[src/rtl/pipelined_slice_adder_if.sv]
// Handshake bundle for pipelined_slice_adder: operand side (in_*) and result side (out_*).
// PIPELINED_SLICE_ADDER_SUB_EN adds the per-operation 'sub' mode bit.
interface pipelined_slice_adder_if #(
  parameter int WIDTH = 16
) ();
  logic             in_valid;
  logic             in_ready;
  logic [WIDTH-1:0] a;
  logic [WIDTH-1:0] b;
  logic             cin;
`ifdef PIPELINED_SLICE_ADDER_SUB_EN
  logic             sub;
`endif
  logic             out_valid;
  logic             out_ready;
  logic [WIDTH-1:0] sum;
  logic             cout;
  logic             ovf;

`ifdef PIPELINED_SLICE_ADDER_SUB_EN
  modport master (
    output in_valid, a, b, cin, sub, out_ready,
    input  in_ready, out_valid, sum, cout, ovf
  );
  modport slave (
    input  in_valid, a, b, cin, sub, out_ready,
    output in_ready, out_valid, sum, cout, ovf
  );
`else
  modport master (
    output in_valid, a, b, cin, out_ready,
    input  in_ready, out_valid, sum, cout, ovf
  );
  modport slave (
    input  in_valid, a, b, cin, out_ready,
    output in_ready, out_valid, sum, cout, ovf
  );
`endif
endinterface

[src/rtl/pipelined_slice_adder.sv]
// WIDTH-bit adder built as a chain of SLICE-bit adds, one slice per pipeline stage.
// Optional subtract mode is enabled by defining PIPELINED_SLICE_ADDER_SUB_EN.
module pipelined_slice_adder #(
  parameter int WIDTH = 16,
  parameter int SLICE = 4
) (
  input logic                   clk,
  input logic                   rst,
  pipelined_slice_adder_if.slave bus
);

  localparam int NSLICE = WIDTH / SLICE;

  logic en_s;
  logic out_valid_s;

  // Whole pipeline advances together whenever the output register is free or being drained.
  always_comb begin
    en_s = !out_valid_s || bus.out_ready;
  end

  assign bus.in_ready = en_s;

  for (genvar k = 0; k < NSLICE; k++) begin : g_stage
    localparam int SRC_W = WIDTH - k * SLICE;  // operand bits not yet consumed
    localparam int LO_W  = (k + 1) * SLICE;    // sum bits completed after this stage

    logic [SRC_W-1:0] src_a_s;
    logic [SRC_W-1:0] src_b_s;
    logic             src_valid_s;
    logic             src_carry_s;
    logic             src_sub_s;
    logic [LO_W-1:0]  sum_next_s;
    logic [SLICE-1:0] b_slice_s;
    logic [SLICE:0]   add_s;

    logic             valid_r;
    logic             carry_r;
    logic [LO_W-1:0]  sum_r;

    if (k == 0) begin : g_head
`ifdef PIPELINED_SLICE_ADDER_SUB_EN
      assign src_sub_s   = bus.sub;
`else
      assign src_sub_s   = 1'b0;
`endif
      assign src_a_s     = bus.a;
      assign src_b_s     = bus.b;
      assign src_valid_s = bus.in_valid;
      assign src_carry_s = bus.cin ^ src_sub_s;
      assign sum_next_s  = add_s[SLICE-1:0];
    end else begin : g_body
      assign src_sub_s   = g_stage[k-1].g_skew.sub_r;
      assign src_a_s     = g_stage[k-1].g_skew.a_hi_r;
      assign src_b_s     = g_stage[k-1].g_skew.b_hi_r;
      assign src_valid_s = g_stage[k-1].valid_r;
      assign src_carry_s = g_stage[k-1].carry_r;
      assign sum_next_s  = {add_s[SLICE-1:0], g_stage[k-1].sum_r};
    end

    // Slice adder: subtract mode inverts B here, the +1 enters through the stage-1 carry.
    always_comb begin
      b_slice_s = src_b_s[SLICE-1:0] ^ {SLICE{src_sub_s}};
      add_s     = {1'b0, src_a_s[SLICE-1:0]} + {1'b0, b_slice_s} + {{SLICE{1'b0}}, src_carry_s};
    end

    // Stage register: valid, carry out of this slice and the completed low sum bits.
    always_ff @(posedge clk) begin
      if (rst) begin
        valid_r <= 1'b0;
        carry_r <= 1'b0;
        sum_r   <= {LO_W{1'b0}};
      end else if (en_s) begin
        valid_r <= src_valid_s;
        carry_r <= add_s[SLICE];
        sum_r   <= sum_next_s;
      end
    end

    if (k < NSLICE - 1) begin : g_skew
      logic [SRC_W-SLICE-1:0] a_hi_r;
      logic [SRC_W-SLICE-1:0] b_hi_r;
      logic                   sub_r;

      // Skew registers carry the untouched upper operand slices and the op mode forward.
      always_ff @(posedge clk) begin
        if (rst) begin
          a_hi_r <= {(SRC_W-SLICE){1'b0}};
          b_hi_r <= {(SRC_W-SLICE){1'b0}};
          sub_r  <= 1'b0;
        end else if (en_s) begin
          a_hi_r <= src_a_s[SRC_W-1:SLICE];
          b_hi_r <= src_b_s[SRC_W-1:SLICE];
          sub_r  <= src_sub_s;
        end
      end
    end else begin : g_tail
      logic msb_carry_s;
      logic ovf_r;

      // Carry into the MSB is recovered from the MSB's own sum bit and its operands.
      always_comb begin
        msb_carry_s = src_a_s[SLICE-1] ^ b_slice_s[SLICE-1] ^ add_s[SLICE-1];
      end

      // Signed overflow flag lives in the output stage beside sum and cout.
      always_ff @(posedge clk) begin
        if (rst) begin
          ovf_r <= 1'b0;
        end else if (en_s) begin
          ovf_r <= msb_carry_s ^ add_s[SLICE];
        end
      end
    end
  end

  assign out_valid_s   = g_stage[NSLICE-1].valid_r;
  assign bus.out_valid = out_valid_s;
  assign bus.sum       = g_stage[NSLICE-1].sum_r;
  assign bus.cout      = g_stage[NSLICE-1].carry_r;
  assign bus.ovf       = g_stage[NSLICE-1].g_tail.ovf_r;

endmodule
[src/flat_wrapper.sv]
// flat-port wrapper written by rule: the top's interface ports become plain ports
module pipelined_slice_adder_flat 
#(
  parameter int WIDTH = 16,
  parameter int SLICE = 4
)
  (clk, rst, bus_in_valid, bus_a, bus_b, bus_cin, bus_out_ready, bus_in_ready, bus_out_valid, bus_sum, bus_cout, bus_ovf);
  pipelined_slice_adder_if #(.WIDTH(WIDTH)) bus_i ();
  input logic clk;
  input logic rst;
  input wire logic [$bits(bus_i.in_valid)-1:0] bus_in_valid;
  input wire logic [$bits(bus_i.a)-1:0] bus_a;
  input wire logic [$bits(bus_i.b)-1:0] bus_b;
  input wire logic [$bits(bus_i.cin)-1:0] bus_cin;
  input wire logic [$bits(bus_i.out_ready)-1:0] bus_out_ready;
  output wire logic [$bits(bus_i.in_ready)-1:0] bus_in_ready;
  output wire logic [$bits(bus_i.out_valid)-1:0] bus_out_valid;
  output wire logic [$bits(bus_i.sum)-1:0] bus_sum;
  output wire logic [$bits(bus_i.cout)-1:0] bus_cout;
  output wire logic [$bits(bus_i.ovf)-1:0] bus_ovf;
  assign bus_i.in_valid = bus_in_valid;
  assign bus_i.a = bus_a;
  assign bus_i.b = bus_b;
  assign bus_i.cin = bus_cin;
  assign bus_i.out_ready = bus_out_ready;
  assign bus_in_ready = bus_i.in_ready;
  assign bus_out_valid = bus_i.out_valid;
  assign bus_sum = bus_i.sum;
  assign bus_cout = bus_i.cout;
  assign bus_ovf = bus_i.ovf;
  pipelined_slice_adder #(.WIDTH(WIDTH), .SLICE(SLICE)) u_core (.clk(clk), .rst(rst), .bus(bus_i));
endmodule
[config.mk]
export PLATFORM = ihp-sg13g2
export DESIGN_NAME = pipelined_slice_adder_flat
export DESIGN_NICKNAME = d
export VERILOG_FILES = /design/src/rtl/pipelined_slice_adder_if.sv /design/src/rtl/pipelined_slice_adder.sv /design/src/flat_wrapper.sv
export SDC_FILE = /design/constraint.sdc
export NUM_CORES = 1
export LEC_CHECK = 0
export ABC_AREA = 1
export ABC_CLOCK_PERIOD_IN_PS = 1260
export BUFFER_PORTS_ARGS = -buffer_cell sg13g2_buf_2
export CAP_MARGIN = 5
export CORE_ASPECT_RATIO = 2
export CORE_MARGIN = 24
export CORE_UTILIZATION = 32
export DETAILED_ROUTE_END_ITERATION = 16
export MAX_ROUTING_LAYER = Metal4
export RECOVER_POWER = 50
export SLEW_MARGIN = 20
export SYNTH_ARGS = -nofsm -noshare
export SYNTH_HDL_FRONTEND = slang
export SYNTH_SLANG_ARGS = --single-unit
[constraint.sdc]
create_clock -name clk -period 1.26 [get_ports clk]
set_clock_uncertainty 0.1 [all_clocks]
set_input_delay 0 -clock clk [delete_from_list [all_inputs] [get_ports clk]]
set_output_delay 0 -clock clk [all_outputs]
set_load 0.1 [all_outputs]
==> impl_metrics.toml, run 1 <==
[pwr]
p_leak_nw = 915
p_seq_frac = 0.564
combPwrFrac = 0.075
irDropWorstVdd_mv = 13.0
finalPower_mw = 7.93
power_density_nw_per_um2 = 731
swShare = 0.170
clkPwrFrac = 0.362
power_switching_mw = 1.35
p_int_mw = 6.58

[outcome]
status = "finished with violations"
violations = "max-fanout violations"

[route]
vias = 3488
dr_wl_metal4_um = 135
drt_iter0_markers = 130
wl_per_cell_um = 18.4
routed.top_layer = "Metal4"
ant_nets = 0
vias_per_cell = 4.85
wl_metal2_mm = 7.60
dr.pass1.iters = 4
wirelength_mm = 13.2
drc_errors = 0
wl_metal3_mm = 5.47

[layout]
fillers = 1509
utilization = 0.443
multi_input_area_sq_um = 2640
drive_gt1_frac = 0.114
synthToLayoutAreaGrowth_pct = 35.2
final_nets = 743
seqCellArea_sq_um = 4750
antennaDiodeCount = 0
final_cells = 719

[grt]
grt_max_degree = 17
grt_first_pass_wirelength_mm = 21.7
antenna_found_initial = 0
grtUsageTotal = 0.0601
grt_pass1_vias = 3775
overflow = 0

[clock_network]
cts_root_buf = "buf_8"
h-tree-depth = 4
clkLatencyLatePin_ns = 0.29
post_cts.repair.setup_buffers = 0
clock_sinks = 97
cts.clk_slew.worst_paths_ns = 0.03
cts_tree = "built"
cts_buffers = 17
cts_buffer_depth = 2

[place]
port-buffer-count = 56
dp_cells = 648
hpwl_mm = 10.5
routabilityCongestion = 0.601

[floorplan]
initial_core_util = 0.328
design.die.area_sq_um = 43500
nWellTaps = 0
die_width_um = 160
core_area_sq_um = 24500
ios = 57
num_rows = 58
die_h_um = 272

[critical_path]
critical-path-max-stage-delay_ns = 0.19
arrival_ns = 1.06
crit_fanout = 8
path_buf_inv = 4
crit_family = "buffers and inverters"
slowest_stage = "dfrbpq_2"
worst-setup-path-type = "reg2out"
crit_top_cell = "buf_2"
endpoint_kind = "output port"
start_kind = "flop"
cp_cell_sequence = "nor2b_2, inv_4, buf_2, buf_2, buf_16"
cp_data_required_time_ns = 1.16

[timing]
hold_viol = 0
fin_setup_tns_ns = 0
finalSetupViolCount = 0
tightest_slew_ns = 0.436
min_period_ns = 1.16
rsz0062_at_grt = "false"
slew_viol_final = 0
clock.fmax_ghz = 0.862
drv_fanout = 1
relSlewSlack = 0.826
timing.final.crit_share = 0.920

[synth]
syn_inst = 471
synth_cell_types = 20
synth_area_sq_um = 8030
yosys_warnings = 1
syn_avg_cell_area_sq_um = 17.0
yosysSeqAreaShare = 0.592
synth_seq_cells = 97

[min_path]
hold_class = "in2reg"

[run]
drv_cap = 0
## cells by family after synthesis
family,share of synthesized area
buffers and inverters,0.0791
flip-flops,0.592
AND/OR/NAND/NOR,0.0630
XOR/XNOR,0.0416
other,0.000904
AO/OA/AOI/OAI,0.224
## flip-flops by register name, summed over array words and instances (netlist names)
signal	flops
u_core.bus.cout	1
u_core.g_stage.g_skew.a_hi_r	24
u_core.bus.ovf	1
u_core.bus.out_valid	1
u_core.g_stage.carry_r	3
u_core.g_stage.g_skew.b_hi_r	24
u_core.g_stage.valid_r	3
u_core.bus.sum	16
u_core.g_stage.sum_r	24
## worst reg2reg max path, delay by kind of cell (launching register included)
| kind | cells | stage delay, ns |
|---|---|---|
| buf+inv | 3 | 0.38 |
| flops | 1 | 0.19 |
| compound gates | 2 | 0.18 |
| simple gates | 1 | 0.15 |
## area by class of cell
class,count,share of cell area
clock inverters,15,0.00752
clock buffers,17,0.0690
repair buffers,151,0.146
flip-flops and latches,97,0.438
tie cells,97,0.0649
inverters,61,0.0313
multi-input cells,281,0.243
## layer usage
metal	up-vias	global-route usage
Metal5	-	-
Metal4	0	0.000417
Metal3	31	0.0648
Metal2	1431	0.114
Metal1	2026	-
## repair_timing
item | 4_1_cts | 5_1_grt
endpoints found under the hold margin | 38 | 0
resized for setup | 1 | 0
setup endpoints to repair | 1 | 0
hold buffers | 39 | 0
## layout by cell type, fill, tap and decap left out, types with 8 or more instances in the layout
| master | netlist | final |
|---|---|---|
| a21oi_1 | 99 | 99 |
| tiehi | 1 | 97 |
| buf_16 | 0 | 17 |
| dfrbpq_1 | 97 | 96 |
| buf_2 | 22 | 45 |
| xnor2_1 | 12 | 12 |
| dlygate4sd3_1 | 0 | 39 |
| inv_1 | 59 | 74 |
| buf_1 | 6 | 65 |
| xor2_1 | 11 | 11 |
| nand2_1 | 34 | 34 |
| o21ai_1 | 99 | 99 |
| nand2_2 | 8 | 8 |
## synth_stat cells, drive strengths merged
cell type	count	area, sq um
a21oi	99	898
buf	31	296
dfrbpq	97	4750
inv	61	339
nand2	42	334
nand3	5	45.4
nor2	7	68.9
nor2b	6	58.1
o21ai	99	898
tiehi	1	7.26
xnor2	12	174
xor2	11	160
## power groups by stage
stage	clock network (mW)	registers [mW]	logic, mW
floorplan	0	4.60	0.278
global placement	0	4.50	0.508
detailed placement	0	4.51	0.522
CTS	2.94	4.47	0.606
global route	3.06	4.48	0.658
finish	2.87	4.47	0.592
## path summary, 6_finish.rpt
path / startpoint / endpoint / slack (ns) / cells past startpoint
setup / recovery: u_core.bus.out_valid$_SDFFE_PP0P_ / bus_in_ready / 0.10 / 5
hold / removal: bus_a[0] / u_core.g_stage[0].sum_r[2]$_SDFFE_PP0P_ / 0.06 / 7
setup reg to reg: u_core.bus.out_valid$_SDFFE_PP0P_ / u_core.g_stage[2].sum_r[3]$_SDFFE_PP0P_ / 0.11 / 6
hold reg to reg: u_core.bus.sum[11]$_SDFFE_PP0P_ / u_core.bus.sum[11]$_SDFFE_PP0P_ / 0.18 / 2
## metrics by stage
stage	area, sq um	hold slack, ns	worst slack (ns)
after detailed placement	9450	0.0606	0.0660
after CTS	10900	0.0672	0.0477
after global routing	10900	0.120	0.0103
after floorplan	8730	-0.0473	0.0902
final	10900	0.0610	0.100
after global placement	9450	0.0493	0.106
Note: power is estimated with default switching activity, not from simulation.
==> run 2, diff against run 1 <==
--- a/config.mk
+++ b/config.mk
@@ -13,6 +13,7 @@
 export CORE_MARGIN = 24
 export CORE_UTILIZATION = 32
 export DETAILED_ROUTE_END_ITERATION = 16
+export GPL_ROUTABILITY_DRIVEN = 0
 export MAX_ROUTING_LAYER = Metal4
 export RECOVER_POWER = 50
 export SLEW_MARGIN = 20
==> constraint.sdc (replaced) <==
create_clock -name clk -period 1.26 [get_ports clk]
set_clock_uncertainty 0.1 [all_clocks]
set_input_delay 0 -clock clk [delete_from_list [all_inputs] [get_ports clk]]
set_output_delay 0 -clock clk [all_outputs]
set_load 0.05 [all_outputs]
==> run 2 against run 1 <==
Effect of this change: the run now ends clean; worst hold slack got worse by 0.024 ns; via count up 2.2%; cell area down 0.32%; setup slack worse by 0.025 ns; maximum frequency shrank 2.1%; die area unchanged; non-clock buffer count rose by 5; first-iteration DRC count grew 11%.
==> impl_metrics.toml, run 2 (synthesis gave the netlist of run 1 again) <==
[outcome]
status = "finished clean"

[floorplan]
ios = 57
initial_core_util = 0.328
die_h_um = 272
nWellTaps = 0
design.die.area_sq_um = 43500
core_area_sq_um = 24500
die_width_um = 160
num_rows = 58

[layout]
final_cell_mix = "99 x o21ai_1, 99 x a21oi_1, 97 x dfrbpq_1, 97 x tiehi, 67 x buf_1"
multi_input_area_sq_um = 2640
utilization = 0.441
fillers = 1515
final_nets = 756
drive_gt1_frac = 0.127
synthToLayoutAreaGrowth_pct = 34.7
antennaDiodeCount = 0
top_regs = "u_core.g_stage.g_skew.a_hi_r x24, u_core.g_stage.g_skew.b_hi_r x24, u_core.g_stage.sum_r x24"
seqCellArea_sq_um = 4750

[route]
drt_iter0_markers = 144
wirelength_mm = 13.8
vias = 3566
vias_per_cell = 4.97
drc_errors = 0
dr.pass1.iters = 4
ant_nets = 0
wl_per_cell_um = 19.3

[critical_path]
arrival_ns = 1.24
cp_cell_sequence = "dlygate4sd3_1, buf_2, nor2_2, o21ai_1, nand2_1, nand2_1, xnor2_1, dlygate4sd3_1, a21oi_1"
r2r_slack_ns = 0.11
critical-path-max-stage-delay_ns = 0.39
crit_fanout = 2
worst-setup-path-type = "in2reg"
slowest_stage = "dlygate4sd3_1"
endpoint_kind = "flop"
cp_data_required_time_ns = 1.32
start_kind = "input pin"
crit_family = "buffers and inverters"
path_buf_inv = 3

[clock_network]
cts_tree = "built"
clock_sinks = 97
cts_buffer_depth = 3
clkLatencyLatePin_ns = 0.28
cts_buffers = 25
h-tree-depth = 4
cts.clk_slew.worst_paths_ns = 0.03
cts_root_buf = "buf_8"

[place]
place_ws_ns = 0.0978
port-buffer-count = 56
hpwl_mm = 10.8

[timing]
hold_viol = 0
clock.fmax_ghz = 0.844
min_period_ns = 1.18
finalSetupViolCount = 0
tightest_slew_ns = 0.240
slew_viol_final = 0
timing.final.ws_setup_ns = 0.0753
drv_fanout = 0
relSlewSlack = 0.904
fin_setup_tns_ns = 0
rsz0062_at_grt = "false"
timing.final.crit_share = 0.940

[pwr]
p_leak_nw = 912
irDropWorstVdd_mv = 3.80
finalPower_mw = 7.84
power_density_nw_per_um2 = 725

[grt]
grt_first_pass_wirelength_mm = 22.8
grtUsageTotal = 0.0626
antenna_found_initial = 0
overflow = 0
grt_max_degree = 9
grt_pass1_vias = 3777

[min_path]
hold_class = "in2reg"

[run]
drv_cap = 0
run 2: cell count changes in the layout (fill, tap and decap cells not counted), sizes merged:
cell and delta:
buf +13, inv -14
run 2: timing repair:
| action | CTS | global route |
|---|---|---|
| setup endpoints to repair | 1 | 4 |
| hold buffers | 39 | 0 |
| cloned | 0 | 0 |
| pin swaps | 0 | 1 |
| hold endpoints to repair | 33 | 0 |
| setup buffers | 0 | 3 |
| resized for setup | 3 | 5 |
run 2: per-stage QoR:
stage / hold slack [ns] / instance area [sq um] / std cells
finish: 0.0373 / 10800 / 718
global route: 0.0546 / 10800 / 718
CTS: 0.0276 / 10800 / 715
detailed placement: 0.0415 / 9400 / 650
global placement: 0.0388 / 9400 / 650
floorplan: -0.0473 / 8730 / 567
run 2: routing by layer:
metal / track usage / wire [um] / up-vias
Metal4: 0.000417 / 238 / 0
Metal2: 0.121 / 8000 / 1494
Metal3: 0.0652 / 5600 / 33
Metal5: - / 0 / -
Metal1: - / - / 2039
run 2: cell type report:
| class | instances | share of cell area |
|---|---|---|
| sequential | 97 | 0.439 |
| multi-input combinational | 281 | 0.244 |
| timing repair buffer | 156 | 0.150 |
| clock buffer | 25 | 0.0706 |
| tie | 97 | 0.0651 |
| inverter | 61 | 0.0314 |
| clock inverter | 1 | 0.000503 |
run 2: worst reg2reg max path: stages, from the launching register on:
cell,delay (ns)
dfrbpq_1,0.18
nor2b_1,0.12
buf_1,0.10
buf_1,0.16
buf_1,0.20
o21ai_1,0.10
a21oi_1,0.08
run 2: path summary, 6_finish.rpt:
kind / cells past startpoint / endpoint / from
worst max-delay path: 9 / u_core.g_stage[0].sum_r[2]$_SDFFE_PP0P_ / bus_b[0]
worst max register to register: 6 / u_core.g_stage[0].g_skew.b_hi_r[7]$_SDFFE_PP0P_ / u_core.bus.out_valid$_SDFFE_PP0P_
worst min register to register: 2 / u_core.bus.sum[9]$_SDFFE_PP0P_ / u_core.bus.sum[9]$_SDFFE_PP0P_
worst min-delay path: 7 / u_core.g_stage[0].carry_r$_SDFFE_PP0P_ / bus_b[1]
run 2: report_power, final:
| group | total (mW) | switching, mW | internal, mW |
|---|---|---|---|
| sequential | 4.47 | 0.0647 | 4.41 |
| clock | 2.82 | 0.914 | 1.91 |
| combinational | 0.544 | 0.302 | 0.241 |
